<file path="config.mk">
export PLATFORM = ihp-sg13g2
export DESIGN_NAME = hazard_track
export DESIGN_NICKNAME = d
export VERILOG_FILES = /design/src/rtl/pipe_pkg.sv /design/src/rtl/pipe_stage.sv /design/src/rtl/hazard_track.sv
export SDC_FILE = /design/constraint.sdc
export NUM_CORES = 1
export LEC_CHECK = 0
export BUFFER_PORTS_ARGS = -buffer_cell sg13g2_buf_4
export CELL_PAD_IN_SITES_DETAIL_PLACEMENT = 0
export CELL_PAD_IN_SITES_GLOBAL_PLACEMENT = 2
export CORE_MARGIN = 25
export CORE_UTILIZATION = 37
export DETAILED_ROUTE_END_ITERATION = 10
export GPL_ROUTABILITY_DRIVEN = 0
export PLACE_DENSITY_LB_ADDON = 0.08
export SLEW_MARGIN = 0
export SYNTH_ARGS = -nofsm -noshare
export SYNTH_HDL_FRONTEND = slang
export SYNTH_SLANG_ARGS = --single-unit
export TNS_END_PERCENT = 10
</file>
<file path="constraint.sdc">
create_clock -name clk -period 2.6 [get_ports clk]
set_clock_uncertainty 0.05 [all_clocks]
set_input_delay 0.52 -clock clk [delete_from_list [all_inputs] [get_ports clk]]
set_output_delay 0.52 -clock clk [all_outputs]
set_load 0.01 [all_outputs]
</file>
<file path="src/rtl/pipe_pkg.sv">
// Shared types for the register-tracking pipeline: destination record and its NOP value.
package pipe_pkg;

  localparam int unsigned RW = 5;

  // Destination information carried down the pipe with each instruction.
  typedef struct packed {
    logic [RW-1:0] rd;
    logic          regwr;
    logic          memrd;
  } dst_t;

  localparam dst_t NOP_DST = '0;

endpackage

</file>
<file path="src/rtl/pipe_stage.sv">
// Generic pipeline register: async active-low reset, synchronous clear to zero.
module pipe_stage #(
  parameter int unsigned Width = 8
) (
  input  logic             i_clk,
  input  logic             i_rst_n,
  input  logic             i_clr,
  input  logic [Width-1:0] i_d,
  output logic [Width-1:0] o_q
);

  logic [Width-1:0] r_q;

  // Capture every edge; clear takes priority over data.
  always_ff @(posedge i_clk or negedge i_rst_n) begin
    if (!i_rst_n) begin
      r_q <= '0;
    end else if (i_clr) begin
      r_q <= '0;
    end else begin
      r_q <= i_d;
    end
  end

  assign o_q = r_q;

endmodule

</file>
<file path="src/rtl/hazard_track.sv">
// Destination tracking through ID/EX, EX/MEM, MEM/WB plus load-use / branch-on-load
// hazard detection, stall/bubble generation and a saturating stall counter.
module hazard_track #(
  parameter int unsigned RW = 5,
  parameter int unsigned CW = 16
) (
  input  logic          clk,
  input  logic          reset,
  input  logic [RW-1:0] id_rs,
  input  logic [RW-1:0] id_rt,
  input  logic [RW-1:0] id_rd,
  input  logic          id_regwr,
  input  logic          id_memrd,
  input  logic          id_uses_rt,
  input  logic          id_branch,
  input  logic          flush,
  output logic [RW-1:0] idex_rs,
  output logic [RW-1:0] idex_rt,
  output logic [RW-1:0] idex_rd,
  output logic          idex_regwr,
  output logic [RW-1:0] exmem_rd,
  output logic [RW-1:0] memwb_rd,
  output logic          exmem_regwr,
  output logic          memwb_regwr,
  output logic          stall,
  output logic          bubble,
  output logic [CW-1:0] stall_cnt
);

  import pipe_pkg::*;

  // Destination records use the package register width, which must match RW.
  localparam int unsigned DstW  = $bits(dst_t);
  localparam int unsigned IdexW = 2 * RW + DstW;
  localparam int unsigned WbW   = RW + 1;

  dst_t             w_id_dst;
  dst_t             w_idex_dst;
  dst_t             w_exmem_dst;
  logic [RW-1:0]    w_idex_rs;
  logic [RW-1:0]    w_idex_rt;
  logic [IdexW-1:0] w_idex_d;
  logic [IdexW-1:0] w_idex_q;
  logic [WbW-1:0]   w_memwb_d;
  logic [WbW-1:0]   w_memwb_q;
  logic             w_lu;
  logic             w_bl;
  logic [CW-1:0]    r_stall_cnt;

  // A squashed ID instruction carries no destination.
  assign w_id_dst = flush ? NOP_DST : {id_rd, id_regwr, id_memrd};
  assign w_idex_d = {id_rs, id_rt, w_id_dst};

  pipe_stage #(
    .Width(IdexW)
  ) u_idex (
    .i_clk  (clk),
    .i_rst_n(reset),
    .i_clr  (bubble),
    .i_d    (w_idex_d),
    .o_q    (w_idex_q)
  );

  assign {w_idex_rs, w_idex_rt, w_idex_dst} = w_idex_q;

  // EX/MEM and MEM/WB never freeze; stalls only hold the front end.
  pipe_stage #(
    .Width(DstW)
  ) u_exmem (
    .i_clk  (clk),
    .i_rst_n(reset),
    .i_clr  (1'b0),
    .i_d    (w_idex_dst),
    .o_q    (w_exmem_dst)
  );

  assign w_memwb_d = {w_exmem_dst.rd, w_exmem_dst.regwr};

  pipe_stage #(
    .Width(WbW)
  ) u_memwb (
    .i_clk  (clk),
    .i_rst_n(reset),
    .i_clr  (1'b0),
    .i_d    (w_memwb_d),
    .o_q    (w_memwb_q)
  );

  // Load in EX feeding a source in ID; rt only counts when it is actually read.
  assign w_lu = w_idex_dst.memrd && (w_idex_dst.rd != '0) &&
                ((w_idex_dst.rd == id_rs) || (id_uses_rt && (w_idex_dst.rd == id_rt)));

  // Branch resolved in ID needs a load result still sitting in MEM.
  assign w_bl = id_branch && w_exmem_dst.memrd && (w_exmem_dst.rd != '0) &&
                ((w_exmem_dst.rd == id_rs) || (w_exmem_dst.rd == id_rt));

  // Flush discards the ID instruction, so its hazard no longer matters.
  assign stall  = (w_lu || w_bl) && !flush;
  assign bubble = stall || flush;

  // Count stalled cycles, sticking at all-ones.
  always_ff @(posedge clk or negedge reset) begin
    if (!reset) begin
      r_stall_cnt <= '0;
    end else if (stall && (r_stall_cnt != {CW{1'b1}})) begin
      r_stall_cnt <= r_stall_cnt + CW'(1);
    end
  end

  assign idex_rs     = w_idex_rs;
  assign idex_rt     = w_idex_rt;
  assign idex_rd     = w_idex_dst.rd;
  assign idex_regwr  = w_idex_dst.regwr;
  assign exmem_rd    = w_exmem_dst.rd;
  assign exmem_regwr = w_exmem_dst.regwr;
  assign memwb_rd    = w_memwb_q[WbW-1:1];
  assign memwb_regwr = w_memwb_q[0];
  assign stall_cnt   = r_stall_cnt;

endmodule

</file>
# Word level (Yosys, flattened, before mapping)
# Cells that the tools add are included.
# totals
elab_cells,27
regBits,46
in_bits,22
# classes
mux,2
n_reduce_logical,15
add_sub_neg,1
eq_ne,5
# op_table
op,count
== test 5 bit,4
2-to-1 mux 17 bit,1
"adder 16 x 1 -> 16 bit, second input constant",1
"!= test 16 bit, second input constant",1
nonzero test 5 bit,2
logical AND 1 bit,8
2-to-1 mux 7 bit,1
logical OR 1 bit,4
zero test 1 bit,1

# Longest topological paths before layout
# Gate-level depths: netlist (run 1).
# depth
word_depth,8
mapped_depth,9
depth_no_buf,7

# Modules after synthesis
# Synthesis (run 1) repeated with hierarchy kept, for this count alone.
# hier_totals
hier_cells,192
area_unflattened_um2,4029.7
# modules_own_cells
module,seq_area_each_um2,area_each_um2,cells_each,instances
hazard_track,783.8,2160.9,130,1
pipe_stage at u_idex,832.8,1114.0,36,1
pipe_stage at u_exmem,342.9,406.4,14,1
pipe_stage at u_memwb,293.9,348.4,12,1

# Least setup slack after synthesis (run 1)
# Ideal clock, no wire load.
# synth_path
path_type,input-to-output
from,input id_rt[4]
to,output bubble
path_slack_ns,0.762
path_stages,8
required_time_ns,2.030
t_arrival_ns,1.268
path_cell_list,xor2_1 -> nor4_2 -> a22oi_1 -> o21ai_1 -> buf_4 -> nor2_2 -> buf_2 -> inv_1
# synth_via
elab_chain_len,7
word_cells_on_any_way,10
classes_between,eq/ne (2); reduce/logical (8)
# synth_lines
element,line,rtl
"start, declared",hazard_track.sv:10,"input logic [RW-1:0] id_rt,"
== test 5 bit,hazard_track.sv:91,((w_idex_dst.rd == id_rs) || (id_uses_rt && (w_idex_dst.rd == id_rt)));
logical AND 1 bit,hazard_track.sv:91,
logical OR 1 bit,hazard_track.sv:91,
logical AND 1 bit,hazard_track.sv:90,assign w_lu = w_idex_dst.memrd && (w_idex_dst.rd != '0) &&
logical OR 1 bit (*),hazard_track.sv:98,assign stall = (w_lu || w_bl) && !flush;
logical AND 1 bit (*),hazard_track.sv:98,
logical OR 1 bit (*),hazard_track.sv:99,assign bubble = stall || flush;
"end, declared",hazard_track.sv:26,"output logic bubble,"
# Mark *: on every way between the ends. The rest lies on a longest branch, timed or not.

# Final worst setup path (run 1)
# layout_path
from,input id_rt[4]
to,output stall
# layout_via
elab_chain_len,6
word_cells_on_any_way,9
classes_between,eq/ne (2); reduce/logical (7)
# layout_lines
element,line,rtl
== test 5 bit,hazard_track.sv:91,
logical AND 1 bit,hazard_track.sv:91,
logical OR 1 bit,hazard_track.sv:91,
logical AND 1 bit,hazard_track.sv:90,
logical OR 1 bit (*),hazard_track.sv:98,
logical AND 1 bit (*),hazard_track.sv:98,
"end, declared",hazard_track.sv:25,"output logic stall,"
# Marked as above.

==> summary.md, run 1 <==
| Metric | Value |
|---|---|
| Status | finished clean |
| VDD IR max | roughly 8 mV |
| Top_reg_cell synth | dfrbpq_1 |
| Combinational cell fraction of total power | roughly 8.5% |
| CTS tree | done |
| Height of the die | between 100 and 150 um |
| LEAKAGE | roughly 0.32 uW |
| Delay-heaviest family, CP | compound AO/OA/AOI/OAI gates |
| Int Power | roughly 1200 uW |
| WL Metal3 | 3.48 mm |
| Fmax | around 500 MHz |
| PwrDens | ~300 nW/um2 |
| Mux share of post-synthesis cell area | 2.01% |
| Critical path type | in -> out |
| Initial antenna violation count | 0 |
| Crit path to | stall |
| Clk root buf | buf_4 |
| Critical Path RT | around 2 ns |
| Setup TNS | 0 ns |
| Core Region | 9250 um2 |
| Final ANT Viol Nets | 0 |
| Flop pwr share | around 72% |
| Critical path endpoint category | primary output |
| Slew margin rel. | between 80% and 90% |
| Least-Margin Pin Slew | approximately 0.32 ns |
| Routed wire length | 7.22 mm |
| Critical Path, Cell by Cell | buf_4 > xor2_1 > nor4_2 > a22oi_1 > o21ai_1 > and2_1 > buf_4 |
| Metal4 routed WL | approximately 57 um |
| Number of I/O port buffers | 67 |
| Post-DR vias/cell | between 5 and 6 |
| Drt drc | 0 |
| Max_cap viols | 0 |
| Clock network power share | 19.5% |
| CTS Hold Buffers Added | 0 |
| Die area | 22100 um2 |
| Max-slew violation count | 0 |
| Io pins | between 60 and 70 |
| Crit-path most repeated cell | buf_4 |
| Hold Fails Final Rpt | 0 |
| Register area | about 2300 um2 |
| Vias in the first global route | between 1500 and 2000 |
| Per-cell routed wire length | 29.5 um |
| CP startpoint kind | primary input |
| CTS Buf Count | 9 |
| Total power | 1400 uW |
| Vias | roughly 1300 |
| Post-CTS setup buffer count | 0 |
| RSZ-0062 raised after global routing | no |
| Sequential share of the synthesized area | a little over three fifths |
| Worst EP arrival | ~1.5 ns |
| Total stage count of the critical path | 7 |
| Crit path largest cell delay | between 0.2 and 0.3 ns |
| CP max FO | 6 |
| Simple-gate share of the synthesized area | between 15 and 20% |
| Ys Warns | 1 |
| Worst reg2reg path startpoint | u_idex.o_q[6]$_DFF_PN0_ |
| Largest net degree at the start of global routing | 9 |
| Number of DRC markers in iteration 0 | 95 |
| Share of cells above drive strength 1 | 33.1% |
| Synth cell types | 26 |
| Max-fanout violation count | 0 |
| Post-CTS sizing | 0 |
| Clock-pin slew on the worst setup and hold paths | 0.04 ns |
| CP max stage cell | o21ai_1 |
| Cell count of the worst hold path | 0 |
| # diodes | 0 |
| Leading cell types in the layout, fill and taps excluded | buf_4 (76), dfrbpq_1 (46), and2_1 (22) |
| Psw | approximately 210 uW |
| Final Setup Violations | 0 |
| Layout Utilization | approximately 50% |
| Post-synthesis compound-gate area fraction | 1.81% |
| Worst setup path start | id_rt[4] |
| Die Span X | between 100 and 150 um |
| Synth Instances | between 150 and 200 |
| GRT Total Usage | approximately 4.8% |
| Sink Count | 46 |
| Leading cell type in the layout, fill and taps excluded | buf_4 |
| Tap cells | 0 |
| H-Tree Depth | 3 |
| Multi-input gate area | 1210 um2 |
| Layout Nets | approximately 270 |
| Clock tree buffer depth | 2 |
| Synthesized flop and latch total | 46 |
| Reg-to-reg endpoint | stall_cnt[9]$_DFFE_PN0P_ |
| Net Sw Frac | about 15% |
| Initial Util | between 30% and 40% |
| Critical path buffer and inverter count | 2 |
| DRT Pass-1 Iters | 4 |
| Main combinational cell family by area after synthesis | simple AND/OR/NAND/NOR gates |
| Reg2Reg Setup Slack | between 0.8 and 0.9 ns |
| Mapped Area | around 3600 um2 |
| First-pass GRT wire length | approximately 11 mm |
| Crit path time final | about 2 ns |
| Syn_nets | 190 |
| Hold/Removal Path Class | reg -> reg |
| Fin crit share | 78.6% |
| Row count | 25 |
| Routed Metal2 length | approximately 3.7 mm |
| XOR/XNOR Fraction of Synth Area | between 10% and 20% |
| Fill count | 517 |
| Synth-to-layout area growth | 30.0% |
| Hold slack | between 0.15 and 0.2 ns |
| Gr ovfl total | 0 |
| Worst-case reg-to-reg path depth | 8 |
| Skew-Pair Late Insertion Delay | 0.23 ns |
| Avg Cell Area, Syn | 21.5 um2 |
| Post-DP HPWL | 5.98 mm |
cells in the mapped netlist, types with 2 or more instances:
cell type | n | area (um2)
and3_1 | 4 | 50.8
nand4_1 | 6 | 65.3
mux2_1 | 4 | 72.6
dfrbpq_1 | 46 | 2250
nand3_1 | 9 | 81.6
and4_1 | 2 | 29.0
nor3_1 | 2 | 18.1
inv_1 | 5 | 27.2
nand2_1 | 7 | 50.8
xor2_1 | 13 | 189
buf_1 | 10 | 72.6
nor2_1 | 2 | 14.5
xnor2_1 | 18 | 261
and2_1 | 22 | 200
o21ai_1 | 5 | 45.4
nor2_2 | 3 | 32.7
state kept, by name, indices dropped and copies added (netlist names):
| register | flops |
|---|---|
| u_idex.o_q | 17 |
| stall_cnt | 16 |
| u_exmem.o_q | 7 |
| u_memwb.o_q | 6 |
per-stage QoR:
step / instances / setup WS (ns) / instance area [um2]
after CTS: 245 / 0.546 / 4690
after global routing: 245 / 0.434 / 4690
after detailed placement: 234 / 0.532 / 4550
final: 245 / 0.556 / 4690
after global placement: 234 / 0.574 / 4550
after floorplan: 168 / 0.762 / 3610
metal layers:
layer	global-route usage (%)	part of all wire [%]	up-vias
Metal1	-	-	743
Metal2	11.6	51	585
Metal3	7.87	48	13
Metal4	0	0.79	0
Metal5	0	0	-
worst reg2reg max path, stage by stage, from the launching register on:
cell,delay (ns)
dfrbpq_1,0.23
xor2_1,0.13
nor4_2,0.16
a22oi_1,0.08
o21ai_1,0.28
buf_1,0.20
buf_1,0.17
nand4_1,0.16
mux2_1,0.16
power groups by stage:
stage / sequential [uW] / combinational [uW] / clock, uW
after floorplan: 1020 / 40.2 / 0
after global placement: 1020 / 122 / 0
after detailed placement: 1020 / 122 / 0
after CTS: 1010 / 123 / 286
after global routing: 1010 / 132 / 309
final: 1010 / 119 / 273
area by class of cell:
cell class	instances	area share (%)
Clock buffer	9	2.79
Clock inverter	2	0.232
Sequential cell	46	48.1
Timing Repair Buffer	79	22.6
Multi-Input combinational cell	104	25.7
Inverter	5	0.580
how the worst min path moves through the flow:
| stage | from | end | slack [ns] |
|---|---|---|---|
| 6_report | u_exmem.o_q[1]$_DFF_PN0_ | u_memwb.o_q[0]$_DFF_PN0_ | 0.16 |
| 5_1_grt | u_exmem.o_q[1]$_DFF_PN0_ | u_memwb.o_q[0]$_DFF_PN0_ | 0.17 |
| 4_1_cts | u_idex.o_q[0]$_DFF_PN0_ | u_exmem.o_q[0]$_DFF_PN0_ | 0.16 |
| 3_3_place_gp | u_exmem.o_q[1]$_DFF_PN0_ | u_memwb.o_q[0]$_DFF_PN0_ | 0.15 |
| 2_1_floorplan | u_idex.o_q[0]$_DFF_PN0_ | u_exmem.o_q[0]$_DFF_PN0_ | 0.14 |
| 3_5_place_dp | u_exmem.o_q[1]$_DFF_PN0_ | u_memwb.o_q[0]$_DFF_PN0_ | 0.15 |
cells by family (layout without fill, tap and decap cells):
group / count (synthesis) / after routing
simple gates: 62 / 62
flops: 46 / 46
xor+xnor: 31 / 31
buf+inv: 18 / 95
compound gates: 7 / 7
mux: 4 / 4
(Power assumes the default switching activity.)
==> run 2, diff against run 1 <==
Settings changed: CORE_UTILIZATION 37 to 35.
Clock period 2.6 ns to 2.1 ns, I/O delays scaled along.
==> run 2 against run 1 <==
Effect of this change: highest routed layer unchanged; sequential power rose by 24%; power rose by 25%; cell area rose by 0.35%; count of clock-buffer cells in the layout did not move; critical endpoint is now bubble; via count barely moved; setup slack got worse by 0.21 ns.
==> summary.md, run 2 (same netlist as run 1, synthesis figures left out) <==
| Metric | Value |
|---|---|
| Crit path time final | roughly 1.7 ns |
| Hold Fails Final Rpt | 0 (unchanged) |
| Hold/Removal Path Class | reg -> reg |
| Metal4 Usage GRT | 0% (unchanged) |
| Final Setup Violations | 0 (unchanged) |
| Setup TNS | 0 ns (unchanged) |
| GRT Total Usage | 4.63% (-0.13 points) |
| Largest net degree at the start of global routing | 9 (unchanged) |
| Critical path type | reg -> out |
| VDD IR max | 9.78 mV (+25%) |
| Least-Margin Pin Slew | 0.211 ns (-0.109 ns) |
| Layout Nets | 269 (+0.75%) |
| Gr ovfl total | 0 (unchanged) |
| Die area | 23000 um2 (+3.8%) |
| Max-slew violation count | 0 (unchanged) |
| Leading cell type in the layout, fill and taps excluded | buf_4 |
| Height of the die | 152 um (+1.9%) |
| Tap cells | 0 (unchanged) |
| Core Region | 9910 um2 (+7.1%) |
| Vias | 1340 (-0.075%) |
| Post-DR vias/cell | 5.43 (-0.88%) |
| Clock-pin slew on the worst setup and hold paths | 0.05 ns (about the same) |
| Clk root buf | buf_4 |
| Post-DP HPWL | 6.12 mm (+2.3%) |
| Number of DRC markers in iteration 0 | 52 (-45%) |
| Max_cap viols | 0 (unchanged) |
| Crit path largest cell delay | 0.27 ns (about the same) |
| Share of cells above drive strength 1 | 33.2% (+0.14 points) |
| CP startpoint kind | register |
| Top Usage Layer GRT | Metal2 |
| Clock tree buffer depth | 2 (unchanged) |
| CTS tree | done |
| Post-CTS setup buffer count | 0 (unchanged) |
| Leading cell types in the layout, fill and taps excluded | buf_4 (76), dfrbpq_1 (46), and2_1 (22) |
| Vias in the first global route | 1564 (+3.2%) |
| CP max FO | 5 (-1) |
| Worst EP arrival | 1.28 ns (-0.19 ns) |
| Row count | 26 (+4.0%) |
| Number of I/O port buffers | 67 (unchanged) |
| RSZ-0062 raised after global routing | no |
| Delay-heaviest family, CP | simple AND/OR/NAND/NOR gates |
| Critical Path RT | 1.63 ns (-0.40 ns) |
| CTS Buf Count | 9 (unchanged) |
| Initial antenna violation count | 0 (unchanged) |
| Status | finished clean |
| Synth-to-layout area growth | 30.4% |
| First-pass GRT wire length | 11.4 mm (+3.1%) |
| CTS Hold Buffers Added | 0 (unchanged) |
| Critical path buffer and inverter count | 2 (unchanged) |
| Slew margin rel. | 91.6% (+4.3 points) |
| Sink Count | 46 (unchanged) |
| # diodes | 0 (unchanged) |
| Metal2 GRT Util | 10.9% (-0.64 points) |
| Critical path endpoint category | primary output |
| LEAKAGE | 0.355 uW (+12%) |
| Critical Path, Cell by Cell | xnor2_1 > nand3_1 > nor3_2 > o21ai_1 > o21ai_1 > nor2_2 > inv_1 > buf_4 |
| Fin crit share | a little over four fifths |
| Routed wire length | 7.30 mm (+1.1%) |
| Per-cell routed wire length | 29.6 um (+0.30%) |
| PwrDens | 372 nW/um2 (+24%) |
| Fill count | 584 (+13%) |
| Largest register FFs | 17 (unchanged) |
| Crit-path most repeated cell | o21ai_1 |
| Die Span X | 152 um (+1.9%) |
| Layout Utilization | 47.5% (-3.2 points) |
| Fmax | ~570 MHz |
| Io pins | 68 (unchanged) |
| Max-fanout violation count | 0 (unchanged) |
| Drt drc | 0 (unchanged) |
| Final ANT Viol Nets | 0 (unchanged) |
| CP max stage cell | dfrbpq_1 |
| DRT Pass-1 Iters | 4 (unchanged) |
| Post-CTS sizing | 0 (unchanged) |
| H-Tree Depth | 3 (unchanged) |
| Routing usage on Metal3 | 7.91% (+0.048 points) |
| Skew-Pair Late Insertion Delay | 0.23 ns (about the same) |
| Initial Util | 36.4% (-2.6 points) |
## run 2: layer usage
metal	wire, um	vias up	part of all wire, %
Metal2	3720	585	51
Metal4	25	0	0.34
Metal5	0	-	0
Metal1	-	747	-
Metal3	3550	8	49
## run 2: area by class of cell
cell class | count | area [um2] | area share [%]
Clock buffer | 9 | 131 | 2.78
Clock inverter | 2 | 10.9 | 0.231
Inverter | 5 | 27.2 | 0.578
Multi-Input combinational cell | 104 | 1210 | 25.6
Sequential cell | 46 | 2250 | 47.9
Timing Repair Buffer | 81 | 1080 | 22.9
## run 2: final timing paths
check | startpoint | to | slack, ns | depth (start not counted)
worst max-delay path | u_exmem.o_q[4]$_DFF_PN0_ | bubble | 0.35 | 8
worst min-delay path | u_idex.o_q[0]$_DFF_PN0_ | u_exmem.o_q[0]$_DFF_PN0_ | 0.16 | 0
worst min register to register | u_idex.o_q[0]$_DFF_PN0_ | u_exmem.o_q[0]$_DFF_PN0_ | 0.16 | 0
worst max register to register | u_exmem.o_q[4]$_DFF_PN0_ | stall_cnt[2]$_DFFE_PN0P_ | 0.48 | 9
min in group asynchronous | reset | stall_cnt[4]$_DFFE_PN0P_ | 0.31 | 1
max in group asynchronous | reset | u_idex.o_q[11]$_DFF_PN0_ | 1.13 | 4
## run 2: where the power goes
group	total (uW)	internal [uW]	switching [uW]
Clock	350	160	189
Sequential	1250	1230	24.9
Combinational	148	86.8	61.4
## run 2: worst register-to-register path, stage by stage (launching register included)
cell      delay, ns
dfrbpq_1       0.27
xnor2_1        0.14
nand3_1        0.13
nor3_2         0.11
o21ai_1        0.08
o21ai_1        0.08
buf_1          0.20
buf_1          0.19
nand4_1        0.15
xnor2_1        0.11
## run 2: stage by stage
step                hold slack (ns)  std cells  worst slack [ns]  total power [uW]  instance area (um2)
finish                        0.155        247             0.350              1750                 4700
global route                  0.162        247             0.206              1820                 4700
CTS                           0.154        247             0.324              1770                 4700
detailed placement            0.150        236             0.277              1420                 4560
global placement              0.148        236             0.310              1420                 4560
floorplan                     0.144        168             0.462              1310                 3610
==> run 3, diff against run 2 <==
Settings changed: CORE_UTILIZATION 35 to 31.
Clock period 2.1 ns to 1.6 ns, I/O delays scaled along.
==> run 3 against run 2 <==
Effect of this change: die area increased by 8.6%; count of clock-buffer cells in the layout unchanged; utilization decreased by 4.2 points; the flow now finishes with violations (setup timing); critical endpoint unchanged; non-clock buffer count increased by 18; highest routed layer unchanged; cell area increased by 4.3%; sequential cell count unchanged; clock power increased by 29%; register-to-register slack got worse by 0.42 ns; via count increased by 4.3%.
==> summary.md, run 3 (same netlist as run 1, synthesis figures left out) <==
| Metric | Value |
|---|---|
| LEAKAGE | 0.432 uW (+22%) |
| Metal4 routed WL | 20 um (-20%) |
| Max-slew violation count | 0 (unchanged) |
| Sink Count | 46 (unchanged) |
| Vias | 1397 (+4.3%) |
| Least-Margin Pin Slew | 0.210 ns (-0.000885 ns) |
| Clock-pin slew on the worst setup and hold paths | 0.04 ns (about the same) |
| Status | complete, but fails checks |
| WL Metal3 | 3.51 mm (-1.1%) |
| Reg-to-reg endpoint | stall_cnt[13]$_DFFE_PN0P_ |
| VDD IR max | 3.94 mV (-60%) |
| Total power | 2310 uW (+32%) |
| Crit path to | bubble |
| CTS Buf Count | 9 (unchanged) |
| Critical path endpoint category | primary output |
| Worst-case reg-to-reg path depth | 11 (+2) |
| GRT Total Usage | 4.43% (-0.20 points) |
| Dpl ws | -0.0393 ns (-0.316 ns) |
| Largest net degree at the start of global routing | 9 (unchanged) |
| Vias in the first global route | 1657 (+5.9%) |
| Tap cells | 0 (unchanged) |
| Worst setup margin | -0.0144 ns (-0.365 ns) |
| Hold Fails Final Rpt | 0 (unchanged) |
| Slew margin rel. | 91.6% (about the same) |
| Post-DR vias/cell | 5.27 (-2.8%) |
| Synth-to-layout area growth | 36.0% |
| Share of cells above drive strength 1 | 38.5% (+5.3 points) |
| Fin crit share | 101% |
| CP startpoint kind | register |
| CP max FO | 5 (unchanged) |
| RSZ-0062 raised after global routing | yes |
| CTS Hold Buffers Added | 0 (unchanged) |
| Hold/Removal Path Class | reg -> reg |
| Setup TNS | -0.0144 ns (-0.0144 ns) |
| Io pins | 68 (unchanged) |
| Crit path time final | about 1.6 ns |
| Final Setup Violations | 1 (+1) |
| Max Used Layer | Metal4 |
| Die area | 24900 um2 (+8.6%) |
| Routed Metal2 length | 3.98 mm (+7.0%) |
| Largest register FFs | 17 (unchanged) |
| Layout Nets | 287 (+6.7%) |
| Hold slack | 0.162 ns (+0.00653 ns) |
| Reg2Reg Setup Slack | 0.06 ns (-0.42 ns) |
| Leading cell types in the layout, fill and taps excluded | buf_4 (75), dfrbpq_1 (38), buf_1 (23) |
| PwrDens | 470 nW/um2 (+27%) |
| Gr ovfl total | 0 (unchanged) |
| Critical path type | reg -> out |
| Leading cell type in the layout, fill and taps excluded | buf_4 |
| Height of the die | 158 um (+4.2%) |
| CTS tree | done |
| First-pass GRT wire length | 11.6 mm (+2.0%) |
| Routed wire length | 7.51 mm (+2.9%) |
| Initial antenna violation count | 0 (unchanged) |
| H-Tree Depth | 3 (unchanged) |
| Max_cap viols | 0 (unchanged) |
| Per-cell routed wire length | 28.4 um (-4.1%) |
| Max-fanout violation count | 0 (unchanged) |
| Worst setup path start | u_idex.o_q[6]$_DFF_PN0_ |
| Post-DP HPWL | 6.15 mm (+0.46%) |
| # diodes | 0 (unchanged) |
| Layout Utilization | 43.3% (-4.2 points) |
| Critical Path RT | 1.23 ns (-0.40 ns) |
| Final ANT Viol Nets | 0 (unchanged) |
| Number of I/O port buffers | 67 (unchanged) |
| Fmax | about 620 MHz |
| DRT Pass-1 Iters | 4 (unchanged) |
| Initial Util | 31.8% (-4.6 points) |
| Skew-Pair Late Insertion Delay | 0.23 ns (about the same) |
| Drt drc | 0 (unchanged) |
| Clock tree buffer depth | 2 (unchanged) |
| Worst EP arrival | 1.24 ns (-0.04 ns) |
| Core Region | 11300 um2 (+14%) |
| Failing checks | setup timing |
| Row count | 28 (+7.7%) |
| Clk root buf | buf_4 |
| Worst reg2reg path startpoint | u_idex.o_q[6]$_DFF_PN0_ |
| Die Span X | 158 um (+4.2%) |
| Number of DRC markers in iteration 0 | 51 (-1.9%) |
## run 3: changes by cell type in the layout (fill, tap and decap cells not counted), moves of 7 or more
cell,change
buf_1,+10
buf_2,+7
dfrbpq_1,-8
dfrbpq_2,+8
## run 3: metrics by stage
step / instance area, um2 / cells
2_1_floorplan: 3610 / 168
3_3_place_gp: 4610 / 239
3_5_place_dp: 4610 / 239
4_1_cts: 4880 / 263
5_1_grt: 4910 / 265
6_report: 4910 / 265
## run 3: area by class of cell
| cell class | count | area [um2] |
|---|---|---|
| fillers | 701 | 6420 |
| flip-flops and latches | 46 | 2270 |
| clock inverters | 2 | 10.9 |
| inverters | 5 | 29.0 |
| multi-input cells | 104 | 1220 |
| clock buffers | 9 | 131 |
| repair buffers | 99 | 1240 |
## run 3: critical path, stage by stage (launching register included)
cell and delay, ns:
dfrbpq_2 0.21, buf_1 0.07, or4_1 0.20, o21ai_1 0.13
o21ai_1 0.09, buf_2 0.10, nor2_2 0.09, inv_2 0.04
buf_4 0.07
## run 3: metal layers
metal	up-vias	GRT usage (%)
Metal5	-	0
Metal2	615	10.9
Metal1	780	-
Metal3	2	7.23
Metal4	0	0
## run 3: power by group
part | internal [uW] | switching (uW)
combinational | 123 | 87.8
clock | 210 | 242
sequential | 1610 | 30.1
## run 3: how the worst min path moves through the flow
stage,from,end,cells past startpoint
after global routing,id_rd[2],u_idex.o_q[4]$_DFF_PN0_,2
final,u_exmem.o_q[1]$_DFF_PN0_,u_memwb.o_q[0]$_DFF_PN0_,0
after floorplan,u_idex.o_q[0]$_DFF_PN0_,u_exmem.o_q[0]$_DFF_PN0_,0
after CTS,u_idex.o_q[0]$_DFF_PN0_,u_exmem.o_q[0]$_DFF_PN0_,0
after detailed placement,u_exmem.o_q[1]$_DFF_PN0_,u_memwb.o_q[0]$_DFF_PN0_,0
after global placement,u_exmem.o_q[1]$_DFF_PN0_,u_memwb.o_q[0]$_DFF_PN0_,0
## run 3: timing repair
| item | in CTS | in global routing |
|---|---|---|
| setup buffers | 13 | 3 |
| resized for setup | 11 | 4 |
| setup endpoints to repair | 2 | 11 |
| pin swaps | 5 | 11 |
